## src/rtl/ow_temp_sequencer.sv

```systemverilog
`default_nettype none
// ============================================================================
// Module   : ow_temp_sequencer
// Brief    : Drives a 1-Wire byte engine through a DS18B20-style temperature
//            measurement: reset, Skip ROM, Convert T, conversion wait, reset,
//            Skip ROM, Read Scratchpad, read LSB/MSB, then publishes 9 bits.
// Revision : 1.0 - initial release
// ============================================================================
module ow_temp_sequencer #(
  parameter int PERIOD      = 100_000_000,
  parameter int CONV_WAIT   = 75_000_000,
  parameter int ENG_TIMEOUT = 1_000_000
) (
  input  logic       clk,
  input  logic       reset,
  input  logic       en,
  input  logic       trig,
  output logic [1:0] eng_cmd,
  output logic [7:0] eng_wdata,
  output logic       eng_start,
  input  logic       eng_done,
  input  logic       eng_presence,
  input  logic [7:0] eng_rdata,
  output logic [8:0] temp,
  output logic       temp_valid,
  output logic       no_dev,
  output logic       busy
);

  localparam logic [1:0] C_OP_RESET = 2'b00;
  localparam logic [1:0] C_OP_WRITE = 2'b01;
  localparam logic [1:0] C_OP_READ  = 2'b10;

  localparam logic [7:0] C_SKIP_ROM      = 8'hCC;
  localparam logic [7:0] C_CONVERT_T     = 8'h44;
  localparam logic [7:0] C_READ_SCRATCH  = 8'hBE;

  localparam logic [31:0] C_PERIOD_LAST = 32'(PERIOD - 1);
  localparam logic [31:0] C_CONV_LAST   = 32'(CONV_WAIT - 1);
  // The timeout counter is cleared on the eng_start edge, so it lags the
  // elapsed cycle count by one; this value makes the abort edge the
  // ENG_TIMEOUT-th edge after the eng_start cycle.
  localparam logic [31:0] C_TMO_LAST    = 32'(ENG_TIMEOUT - 2);

  typedef enum logic [3:0] {
    S_IDLE  = 4'd0,
    S_RST1  = 4'd1,
    S_SKIP1 = 4'd2,
    S_CONVT = 4'd3,
    S_WAITC = 4'd4,
    S_RST2  = 4'd5,
    S_SKIP2 = 4'd6,
    S_RDCMD = 4'd7,
    S_RDLSB = 4'd8,
    S_RDMSB = 4'd9
  } state_t;

  state_t      r_state;
  state_t      w_next;
  logic        r_first;        // first cycle of a state: launch cycle for engine ops
  logic [31:0] r_period_cnt;
  logic [31:0] r_conv_cnt;
  logic [31:0] r_tmo_cnt;
  logic [7:0]  r_lsb;

  logic        w_eng_state;
  logic        w_wait;
  logic        w_done;
  logic        w_timeout;
  logic        w_no_presence;
  logic        w_abort;
  logic        w_seq_ok;
  logic        w_is_rst;

  // Next-state selection and engine command decode
  always_comb begin
    w_next        = r_state;
    eng_cmd       = C_OP_RESET;
    eng_wdata     = 8'h00;
    w_eng_state   = 1'b1;
    w_is_rst      = 1'b0;

    case (r_state)
      S_IDLE: begin
        w_eng_state = 1'b0;
      end
      S_WAITC: begin
        w_eng_state = 1'b0;
      end
      S_RST1, S_RST2: begin
        eng_cmd  = C_OP_RESET;
        w_is_rst = 1'b1;
      end
      S_SKIP1, S_SKIP2: begin
        eng_cmd   = C_OP_WRITE;
        eng_wdata = C_SKIP_ROM;
      end
      S_CONVT: begin
        eng_cmd   = C_OP_WRITE;
        eng_wdata = C_CONVERT_T;
      end
      S_RDCMD: begin
        eng_cmd   = C_OP_WRITE;
        eng_wdata = C_READ_SCRATCH;
      end
      S_RDLSB, S_RDMSB: begin
        eng_cmd = C_OP_READ;
      end
      default: begin
        w_eng_state = 1'b0;
      end
    endcase

    // eng_done only counts once the launch cycle is over
    w_wait        = w_eng_state && !r_first;
    w_done        = w_wait && eng_done;
    w_timeout     = w_wait && !eng_done && (r_tmo_cnt == C_TMO_LAST);
    w_no_presence = w_done && w_is_rst && !eng_presence;
    w_abort       = w_timeout || w_no_presence;
    w_seq_ok      = w_done && (r_state == S_RDMSB);

    eng_start = w_eng_state && r_first;
    busy      = (r_state != S_IDLE);

    case (r_state)
      S_IDLE: begin
        if (trig || (en && (r_period_cnt == C_PERIOD_LAST))) begin
          w_next = S_RST1;
        end
      end
      S_WAITC: begin
        if (r_conv_cnt == C_CONV_LAST) begin
          w_next = S_RST2;
        end
      end
      default: begin
        if (w_abort) begin
          w_next = S_IDLE;
        end else if (w_done) begin
          case (r_state)
            S_RST1:  w_next = S_SKIP1;
            S_SKIP1: w_next = S_CONVT;
            S_CONVT: w_next = S_WAITC;
            S_RST2:  w_next = S_SKIP2;
            S_SKIP2: w_next = S_RDCMD;
            S_RDCMD: w_next = S_RDLSB;
            S_RDLSB: w_next = S_RDMSB;
            default: w_next = S_IDLE;
          endcase
        end
      end
    endcase
  end

  // State register; r_first marks the cycle after every state change
  always_ff @(posedge clk or posedge reset) begin
    if (reset) begin
      r_state <= S_IDLE;
      r_first <= 1'b0;
    end else begin
      r_state <= w_next;
      r_first <= (w_next != r_state);
    end
  end

  // Period counter: runs only while idling with en high
  always_ff @(posedge clk or posedge reset) begin
    if (reset) begin
      r_period_cnt <= 32'd0;
    end else if ((r_state != S_IDLE) || !en || (w_next != S_IDLE)) begin
      r_period_cnt <= 32'd0;
    end else begin
      r_period_cnt <= r_period_cnt + 32'd1;
    end
  end

  // Conversion wait counter: counts WAITC cycles
  always_ff @(posedge clk or posedge reset) begin
    if (reset) begin
      r_conv_cnt <= 32'd0;
    end else if ((r_state == S_WAITC) && (w_next == S_WAITC)) begin
      r_conv_cnt <= r_conv_cnt + 32'd1;
    end else begin
      r_conv_cnt <= 32'd0;
    end
  end

  // Engine timeout counter: restarts on every launch, counts while waiting
  always_ff @(posedge clk or posedge reset) begin
    if (reset) begin
      r_tmo_cnt <= 32'd0;
    end else if (eng_start) begin
      r_tmo_cnt <= 32'd0;
    end else if (w_wait) begin
      r_tmo_cnt <= r_tmo_cnt + 32'd1;
    end else begin
      r_tmo_cnt <= 32'd0;
    end
  end

  // Result capture and status flags
  always_ff @(posedge clk or posedge reset) begin
    if (reset) begin
      r_lsb      <= 8'h00;
      temp       <= 9'h000;
      temp_valid <= 1'b0;
      no_dev     <= 1'b0;
    end else begin
      temp_valid <= w_seq_ok;
      if (w_done && (r_state == S_RDLSB)) begin
        r_lsb <= eng_rdata;
      end
      // Only bit 0 of the MSB byte carries the sign/high bit we publish
      if (w_seq_ok) begin
        temp <= {eng_rdata[0], r_lsb};
      end
      if (w_abort) begin
        no_dev <= 1'b1;
      end else if (w_seq_ok) begin
        no_dev <= 1'b0;
      end
    end
  end

endmodule
`default_nettype wire

```

## config.mk

```make
export PLATFORM = ihp-sg13g2
export DESIGN_NAME = ow_temp_sequencer
export DESIGN_NICKNAME = d
export VERILOG_FILES = /design/src/rtl/ow_temp_sequencer.sv
export SDC_FILE = /design/constraint.sdc
export NUM_CORES = 1
export LEC_CHECK = 0
export ABC_AREA = 1
export BUFFER_PORTS_ARGS = -buffer_cell sg13g2_buf_2
export CORE_ASPECT_RATIO = 1.5
export CORE_MARGIN = 20
export CORE_UTILIZATION = 25
export DETAILED_ROUTE_END_ITERATION = 10
export PLACE_DENSITY_LB_ADDON = 0.25
export SLEW_MARGIN = 20
export SYNTH_ARGS = -nofsm -noshare
export SYNTH_HDL_FRONTEND = slang
export SYNTH_SLANG_ARGS = --single-unit
```

## constraint.sdc

```tcl
create_clock -name clk -period 4.9 [get_ports clk]
set_clock_uncertainty 0.05 [all_clocks]
set_input_delay 1.47 -clock clk [delete_from_list [all_inputs] [get_ports clk]]
set_output_delay 1.47 -clock clk [all_outputs]
set_load 0.02 [all_outputs]
```

==> results of run 1 <==
-- final timing paths --
check	start	end	slack, ps
setup / recovery	eng_done	r_period_cnt[11]$_DFF_PP0_	1620
max in group asynchronous	reset	r_tmo_cnt[12]$_DFF_PP0_	2430
hold / removal	r_conv_cnt[0]$_DFF_PP0_	r_conv_cnt[0]$_DFF_PP0_	220
min in group asynchronous	reset	r_period_cnt[9]$_DFF_PP0_	1310
setup reg to reg	r_state[3]$_DFF_PP0_	r_period_cnt[11]$_DFF_PP0_	2020
hold reg to reg	r_conv_cnt[0]$_DFF_PP0_	r_conv_cnt[0]$_DFF_PP0_	220
-- cell families after synthesis --
family,share of synthesized area
AND/OR/NAND/NOR,0.3075
flip-flops,0.5648
buffers and inverters,0.06815
AO/OA/AOI/OAI,0.02231
multiplexers,0.02963
XOR/XNOR,0.006972
other,0.0006972
-- critical path: cells and delay by family --
kind | cells | cell delay (ps)
AOI/OAI and AO/OA | 2 | 230
buffers and inverters | 5 | 620
and+or+nand+nor | 7 | 1150
-- flip-flops by register name, indices dropped and copies added (netlist names) --
name,count
no_dev,1
r_conv_cnt,32
r_first,1
r_lsb,8
r_period_cnt,32
r_state,4
r_tmo_cnt,32
temp,9
temp_valid,1
-- through the flow --
stage / power (mW) / std cells / hold WS (ps)
final: 2.955 / 758 / 221.4
after global routing: 3.056 / 758 / 242.9
after detailed placement: 1.612 / 701 / 217.2
after global placement: 1.614 / 701 / 216.7
after CTS: 2.980 / 758 / 225.4
after floorplan: 1.538 / 650 / 195.6
-- per-layer routing --
metal	part of all wire	wire [um]
Metal3	0.39	7269
Metal5	0	0
Metal4	0.015	285
Metal2	0.59	11000
-- cells in the mapped netlist, types with 8 or more instances --
master / number
nor4_1: 10
nor2b_1: 8
nand4_1: 21
inv_1: 102
nor2_1: 114
nor3_2: 13
o21ai_1: 8
mux2_1: 17
buf_1: 10
nand2_1: 58
dfrbpq_1: 120
a21oi_1: 12
nor3_1: 95
nand3_1: 15
-- area by class of cell --
cell class                 count  share of cell area
sequential                   120              0.4756
clock buffer                  49              0.1217
clock inverter                 8            0.003523
timing repair buffer          67             0.04448
tie                            1           0.0005872
inverter                     103             0.04551
multi-input combinational    410              0.3086
-- power groups by stage --
stage,sequential (mW),clock (mW),combinational [mW]
floorplan,1.40,0,0.138
global placement,1.40,0,0.215
detailed placement,1.40,0,0.213
CTS,1.39,1.38,0.214
global route,1.39,1.43,0.231
finish,1.39,1.36,0.207
==> results.txt, run 1 <==
outcome: finished, violations left
violated checks: fanout limit
sw power: 541.7 uW
Max FO, Critical Path: 8
hold depth: 1
maximum VDD drop: 0.005624 V
CTS tree: done
max-fanout violation count: 1
Setup WS pre-CTS: 1198 ps
Post-Syn Area: 10410 um^2
final net count: 766
clock sinks: 120
Cell Rows: 65
Clock transition at path regs: 30 ps
f_max: 0.3053 GHz
Fin Setup TNS: 0 ps
cts bufs inserted: 49
# H-tree levels: 5
hpwl dp: 13970 um
Die ar.: 59900 um^2
Final setup viols: 0
# port buffers: 35
core box area: 40810 um^2
R2R cell count: 16
PwrDens: 239.0 nW/um^2
Total GRT Usage: 0.04373
Cell Chain, Critical Path: buf_2 -> nor4_1 -> nand4_1 -> nor4_1 -> a21o_1 -> inv_1 -> a22oi_1 -> nand2b_1 -> nand2b_1 -> nor2_1 -> inv_2 -> buf_1 -> buf_1 -> nor3_1
Seq/Total Area, Yosys: 0.5648
P_leak: 1837 nW
CTS Root Buffer Type: buf_8
Final Util: 0.3029
syn avg cell area: 16.01 um^2
synth unique cells: 30
most common cell after layout, fill and taps aside: dfrbpq_1
hold_buf cts: 0
Post-Syn Nets: 664
Metal2 track demand over resource: 0.1193
unrepaired setup endpoints after global routing: false
#FFs+latches synth: 120
worst min-delay path class: flop to flop
detailed-route via count: 4423
max incr delay on CP: 260 ps
post-route cell area: 12360 um^2
Metal3 Resource Use GR: 0.06097
total gr overflow: 0
initial antenna violation count: 0
maxcap violations: 0
CP arrival: 3450 ps
Final Slew Violations: 0
worst skew pair latency: 360 ps
CP Capture Type: flop
placed cell areas: 10810 um^2
Post-DRT Antenna Nets: 0
Switching Share: 0.1833
ys flop type: dfrbpq_1
die width: 206.6 um
Syn. warnings: 1
Chip Height: 289.9 um
Reg power frac: 0.470
WL/cell: 24.48 um
Slew HR: 0.8797
global route hottest layer: Metal2
Clock Path Buffers: 3
# Post-CTS Setup Buffers: 0
Syn Inst Count: 650
largest area contributor in the netlist: dfrbpq_1
Setup CP Type: primary input to flop
Metal4 GRT Util: 0.0007321
drt first pass iters: 4
slowest CP cell: nor4_1
combinational share of power: 0.070
Int Pwr: 2.411 mW
crit path launch type: primary input
largest net degree at the start of global routing: 17
Worst-Margin Slew: 301.6 ps
# Taps: 0
Worst EP required: 5080 ps
share of cells above drive strength 1: 0.1517
initial DRC count: 176
number of I/O pins: 37
fin crit period: 3276 ps
vias in the first global route: 4655
worst setup margin: 1624 ps
Yosys top cell area share: 0.5648
first-pass GRT wire length: 30390 um
ant diodes: 0
Vias/cell: 5.835
drt drc: 0
Layout area overhead: 18.74%
most frequent cells in the layout: dfrbpq_1 (120), nor2_1 (114), inv_1 (110), nor3_1 (95), nand2_1 (58)
Final Hold Vio Count: 0
initial cell density of the core: 0.2551
# fillers: 2713
Clock power frac: 0.460
multi-input logic area: 3814 um^2
gpl congestion: 0.4604
Final period util: 0.6685
post_cts resized: 0
top post-synthesis cells by area: dfrbpq_1 (56%), nor3_1 (8.3%), nor2_1 (7.9%)
Routed WL: 18560 um
Seq. cell area: 5879 um^2
Power figures use the tool's default switching activity.
==> inputs of run 2 (changes only) <==
Clock period 4.9 ns to 3.4 ns, I/O delays scaled along.
==> results.txt, run 2 (synthesis results as in run 1) <==
outcome: finished, violations left
violated checks: fanout limit
largest net degree at the start of global routing: 17 (unchanged)
FF-to-FF Start: r_state[3]$_DFF_PP0_
# port buffers: 35 (unchanged)
worst min-delay path class: flop to flop
# fillers: 2715 (+0.074%)
crit path launch type: flop
ant diodes: 0 (unchanged)
PwrDens: 343.6 nW/um^2 (+44%)
post_cts resized: 0 (unchanged)
Vias/cell: 5.858 (+0.38%)
vias in the first global route: 4605 (-1.1%)
Power, Total: 4.252 mW (+44%)
Fin Setup TNS: 0 ps (unchanged)
multi-input logic area: 3814 um^2 (unchanged)
maximum VDD drop: 0.008528 V (+52%)
unrepaired setup endpoints after global routing: false
Die ar.: 59900 um^2 (unchanged)
core box area: 40810 um^2 (unchanged)
number of I/O pins: 37 (unchanged)
crit path from: r_state[3]$_DFF_PP0_
Max FO, Critical Path: 8 (unchanged)
drt first pass iters: 4 (unchanged)
Final Slew Violations: 0 (unchanged)
worst setup margin: 656.5 ps (-967.9 ps)
fin crit period: 2743 ps
top flop regs: r_conv_cnt x32, r_period_cnt x32, r_tmo_cnt x32
Setup WS pre-CTS: 359.9 ps (-838.3 ps)
die width: 206.6 um (unchanged)
cts bufs inserted: 49 (unchanged)
hold_buf cts: 0 (unchanged)
CTS tree: done
Worst EP required: 3580 ps (-1500 ps)
gpl congestion: 0.4655 (+1.1%)
most frequent cells in the layout: dfrbpq_1 (120), nor2_1 (114), inv_1 (110), nor3_1 (95), nand2_1 (58)
Final Util: 0.3033 (+0.0004000)
CP arrival: 2920 ps (-530 ps)
hpwl dp: 14060 um (+0.63%)
Slew HR: 0.8643 (-0.01543)
WL/cell: 24.45 um (-0.11%)
max-fanout violation count: 1 (unchanged)
detailed-route via count: 4440 (+0.38%)
Worst Hold Launch: r_conv_cnt[0]$_DFF_PP0_
Clock transition at path regs: 20 ps (about the same)
CP Capture Type: flop
Chip Height: 289.9 um (unchanged)
Final setup viols: 0 (unchanged)
initial antenna violation count: 0 (unchanged)
Setup CP Type: flop to flop
Post-DRT Antenna Nets: 0 (unchanged)
# H-tree levels: 5 (unchanged)
clock sinks: 120 (unchanged)
maxcap violations: 0 (unchanged)
Cell Rows: 65 (unchanged)
drt drc: 0 (unchanged)
Worst-Margin Slew: 340.3 ps (+38.69 ps)
most common cell after layout, fill and taps aside: dfrbpq_1
Layout area overhead: 18.89%
first-pass GRT wire length: 29790 um (-2.0%)
initial DRC count: 141 (-20%)
Final Hold Vio Count: 0 (unchanged)
# Taps: 0 (unchanged)
f_max: 0.3645 GHz
worst skew pair latency: 360 ps (about the same)
Final period util: 0.8069
Total GRT Usage: 0.04311 (-0.0006173)
share of cells above drive strength 1: 0.1557 (+0.003958)
CTS Root Buffer Type: buf_8
Seq. cell area: 5879 um^2 (unchanged)
Clock Path Buffers: 3 (unchanged)
Routed WL: 18540 um (-0.11%)
final net count: 766 (unchanged)
# Post-CTS Setup Buffers: 0 (unchanged)
P_leak: 1836 nW (-0.11%)
initial cell density of the core: 0.2551 (unchanged)
total gr overflow: 0 (unchanged)
run 2: changes by cell type in the layout (fill, tap and decap cells not counted):
cell and change:
buf_4 +2, buf_2 +1, buf_1 -3
run 2: per-layer routing:
metal	wire length [um]	up-vias	track usage
Metal5	0	-	0
Metal4	402	0	0.002196
Metal3	7134	39	0.05912
Metal2	11000	1981	0.1174
Metal1	-	2420	-
run 2: through the flow:
step / hold slack, ps / instances / area, um^2
6_report: 224.1 / 758 / 12380
5_1_grt: 242.3 / 758 / 12380
4_1_cts: 224.6 / 758 / 12380
3_5_place_dp: 216.9 / 701 / 10830
3_3_place_gp: 216.8 / 701 / 10830
2_1_floorplan: 195.6 / 650 / 10410
run 2: power by group:
group,total (mW),switching (mW),internal [mW]
Clock,1.95,0.550,1.40
Sequential,2.00,0.0284,1.97
Combinational,0.301,0.196,0.105
Total,4.25,0.775,3.48
run 2: worst paths after layout:
kind	slack (ps)	to	cells past startpoint
min in group asynchronous	970	r_tmo_cnt[24]$_DFF_PP0_	2
hold / removal	220	r_conv_cnt[0]$_DFF_PP0_	1
max in group asynchronous	1690	r_tmo_cnt[5]$_DFF_PP0_	5
hold reg to reg	220	r_conv_cnt[0]$_DFF_PP0_	1
setup reg to reg	660	r_conv_cnt[17]$_DFF_PP0_	16
setup / recovery	660	r_conv_cnt[17]$_DFF_PP0_	16
run 2: layout make-up:
class                           instances  share of cell area
Clock buffer                           49              0.1215
Sequential cell                       120              0.4750
Tie cell                                1           0.0005864
Multi-Input combinational cell        410              0.3082
Clock inverter                          8            0.003519
Inverter                              103             0.04545
Timing Repair Buffer                   67             0.04574
run 2: worst max-delay path: stages, from the launching register on:
cell      delay, ps
dfrbpq_1        270
inv_1           120
nor3_2          180
nor2_1          110
nor2_1          200
inv_1           200
nor4_1          330
a21o_1          140
inv_1            80
a22oi_1          90
nand2b_1        110
nand2b_1        120
nor2b_1         130
inv_1           170
buf_4           140
buf_4           100
nor3_1           70
==> inputs of run 3 (changes only) <==
Clock period 3.4 ns to 2.2 ns, I/O delays scaled along.
==> results.txt, run 3 (synthesis results as in run 1) <==
initial antenna violation count: 0 (unchanged)
# port buffers: 35 (unchanged)
largest net degree at the start of global routing: 17 (unchanged)
R2R cell count: 20 (+4)
Routed WL: 19260 um (+3.9%)
violated checks: fanout limit
# Taps: 0 (unchanged)
placed cell areas: 11230 um^2 (+3.8%)
top flop regs: r_conv_cnt x32, r_period_cnt x32, r_tmo_cnt x32
Slew HR: 0.8996 (+0.03529)
global route hottest layer: Metal2
Setup CP Type: flop to flop
hold_buf cts: 0 (unchanged)
Worst EP required: 2390 ps (-1190 ps)
gpl congestion: 0.4648 (-0.15%)
Metal2 track demand over resource: 0.1160 (-0.001464)
most frequent cells in the layout: dfrbpq_1 (115), inv_1 (104), nor2_1 (104), buf_1 (92), nor3_1 (87)
WL/cell: 23.06 um (-5.7%)
PwrDens: 502.0 nW/um^2 (+46%)
crit path from: r_tmo_cnt[3]$_DFF_PP0_
worst min-delay path class: flop to flop
most common cell after layout, fill and taps aside: dfrbpq_1
Fin Setup TNS: 0 ps (unchanged)
Setup WS pre-CTS: -135.9 ps (-495.8 ps)
Vias/cell: 5.629 (-3.9%)
die width: 206.6 um (unchanged)
cts bufs inserted: 49 (unchanged)
Metal4 GRT Util: 0.0003661 (-0.001830)
Post-DRT Antenna Nets: 0 (unchanged)
unrepaired setup endpoints after global routing: true
drt drc: 0 (unchanged)
CTS tree: done
post-route cell area: 13170 um^2 (+6.5%)
first-pass GRT wire length: 30720 um (+3.1%)
Chip Height: 289.9 um (unchanged)
Final setup viols: 0 (unchanged)
Clock Path Buffers: 3 (unchanged)
CTS Root Buffer Type: buf_8
CP endpoint: r_tmo_cnt[29]$_DFF_PP0_
final std cells w/o fill: 835 (+10%)
initial cell density of the core: 0.2551 (unchanged)
CP Capture Type: flop
total gr overflow: 0 (unchanged)
Cell Rows: 65 (unchanged)
vias in the first global route: 4877 (+5.9%)
core box area: 40810 um^2 (unchanged)
worst skew pair latency: 360 ps (about the same)
worst setup margin: 65.53 ps (-591.0 ps)
clock sinks: 120 (unchanged)
maximum VDD drop: 0.004962 V (-42%)
ant diodes: 0 (unchanged)
R2R Path End: r_tmo_cnt[29]$_DFF_PP0_
Total GRT Usage: 0.04358 (+0.0004711)
Max FO, Critical Path: 6 (-2)
Final Slew Violations: 0 (unchanged)
hpwl dp: 14430 um (+2.6%)
Final period util: 0.9702 (+0.1633)
detailed-route via count: 4700 (+5.9%)
Placed Cells: 753 (+7.4%)
Die ar.: 59900 um^2 (unchanged)
number of I/O pins: 37 (unchanged)
final net count: 843 (+10%)
maxcap violations: 0 (unchanged)
CP arrival: 2330 ps (-590 ps)
FF-to-FF Start: r_tmo_cnt[3]$_DFF_PP0_
max-fanout violation count: 1 (unchanged)
outcome: finished, violations left
f_max: 0.4685 GHz (+29%)
Final Hold Vio Count: 0 (unchanged)
Metal3 Resource Use GR: 0.06341 (+0.004289)
share of cells above drive strength 1: 0.2072 (+0.05151)
# H-tree levels: 5 (unchanged)
Clock transition at path regs: 20 ps (about the same)
worst reg2reg setup slack: 70 ps (-590 ps)
crit path launch type: flop
Worst-Margin Slew: 251.8 ps (-88.47 ps)
P_leak: 1789 nW (-2.6%)
drt first pass iters: 4 (unchanged)
Layout area overhead: 26.56%
fin crit period: 2134 ps (-609.0 ps)
initial DRC count: 147 (+4.3%)
-- run 3: changes by cell type in the layout (fill, tap and decap cells not counted), sizes merged --
cell	before	now
buf	116	193
-- run 3: worst min-delay path by stage --
stage | from | to | slack, ps | cells after the start
after global placement | r_period_cnt[0]$_DFF_PP0_ | r_period_cnt[0]$_DFF_PP0_ | 210 | 1
after CTS | r_conv_cnt[0]$_DFF_PP0_ | r_conv_cnt[0]$_DFF_PP0_ | 220 | 1
after detailed placement | r_conv_cnt[0]$_DFF_PP0_ | r_conv_cnt[0]$_DFF_PP0_ | 210 | 1
after global routing | r_conv_cnt[0]$_DFF_PP0_ | r_conv_cnt[0]$_DFF_PP0_ | 220 | 1
after floorplan | r_conv_cnt[0]$_DFF_PP0_ | r_conv_cnt[0]$_DFF_PP0_ | 200 | 1
final | r_conv_cnt[0]$_DFF_PP0_ | r_conv_cnt[0]$_DFF_PP0_ | 210 | 1
-- run 3: per-stage QoR --
step / power (mW) / hold slack, ps / util
floorplan: 3.417 / 195.6 / -
global placement: 3.615 / 210.7 / 0.2753
detailed placement: 3.615 / 213.1 / 0.2753
CTS: 6.666 / 220.5 / 0.3134
global route: 6.827 / 218.4 / 0.3229
finish: 6.614 / 213.1 / 0.3229
-- run 3: timing repair --
| item | CTS | global route |
|---|---|---|
| setup buffers | 0 | 25 |
| pin swaps | 0 | 20 |
| resized for setup | 1 | 43 |
| endpoints found under the setup margin | 1 | 49 |
-- run 3: cell type report --
cell class / count / area (um^2)
Tie cell: 1 / 7.258
Clock buffer: 49 / 1504
Inverter: 103 / 573.4
Timing Repair Buffer: 144 / 1207
Multi-Input combinational cell: 410 / 3952
Fill cell: 2708 / 27630
Sequential cell: 120 / 5888
Clock inverter: 8 / 43.55
-- run 3: layer usage --
layer / vias up / wire length (um)
Metal1: 2577 / -
Metal2: 2088 / 11390
Metal3: 35 / 7595
Metal4: 0 / 274
Metal5: - / 0
-- run 3: where the power goes --
| part | switching [mW] | internal (mW) |
|---|---|---|
| clock | 0.866 | 2.16 |
| combinational | 0.322 | 0.181 |
| sequential | 0.0325 | 3.05 |
| total | 1.22 | 5.39 |
-- run 3: worst max-delay path: stages (launching register included) --
cell	delay, ps
dfrbpq_1	200
nand2_2	70
inv_1	50
nand2_2	60
nor2_2	90
nand2_2	70
nor2b_2	70
nand2_2	70
nor2b_2	60
nand3_1	110
nor3_2	130
nand4_1	180
nor3_2	140
nand4_1	120
buf_2	110
nor3_2	120
buf_8	110
nand2_2	60
nor2_2	80
nor2_2	50
nor2_2	40
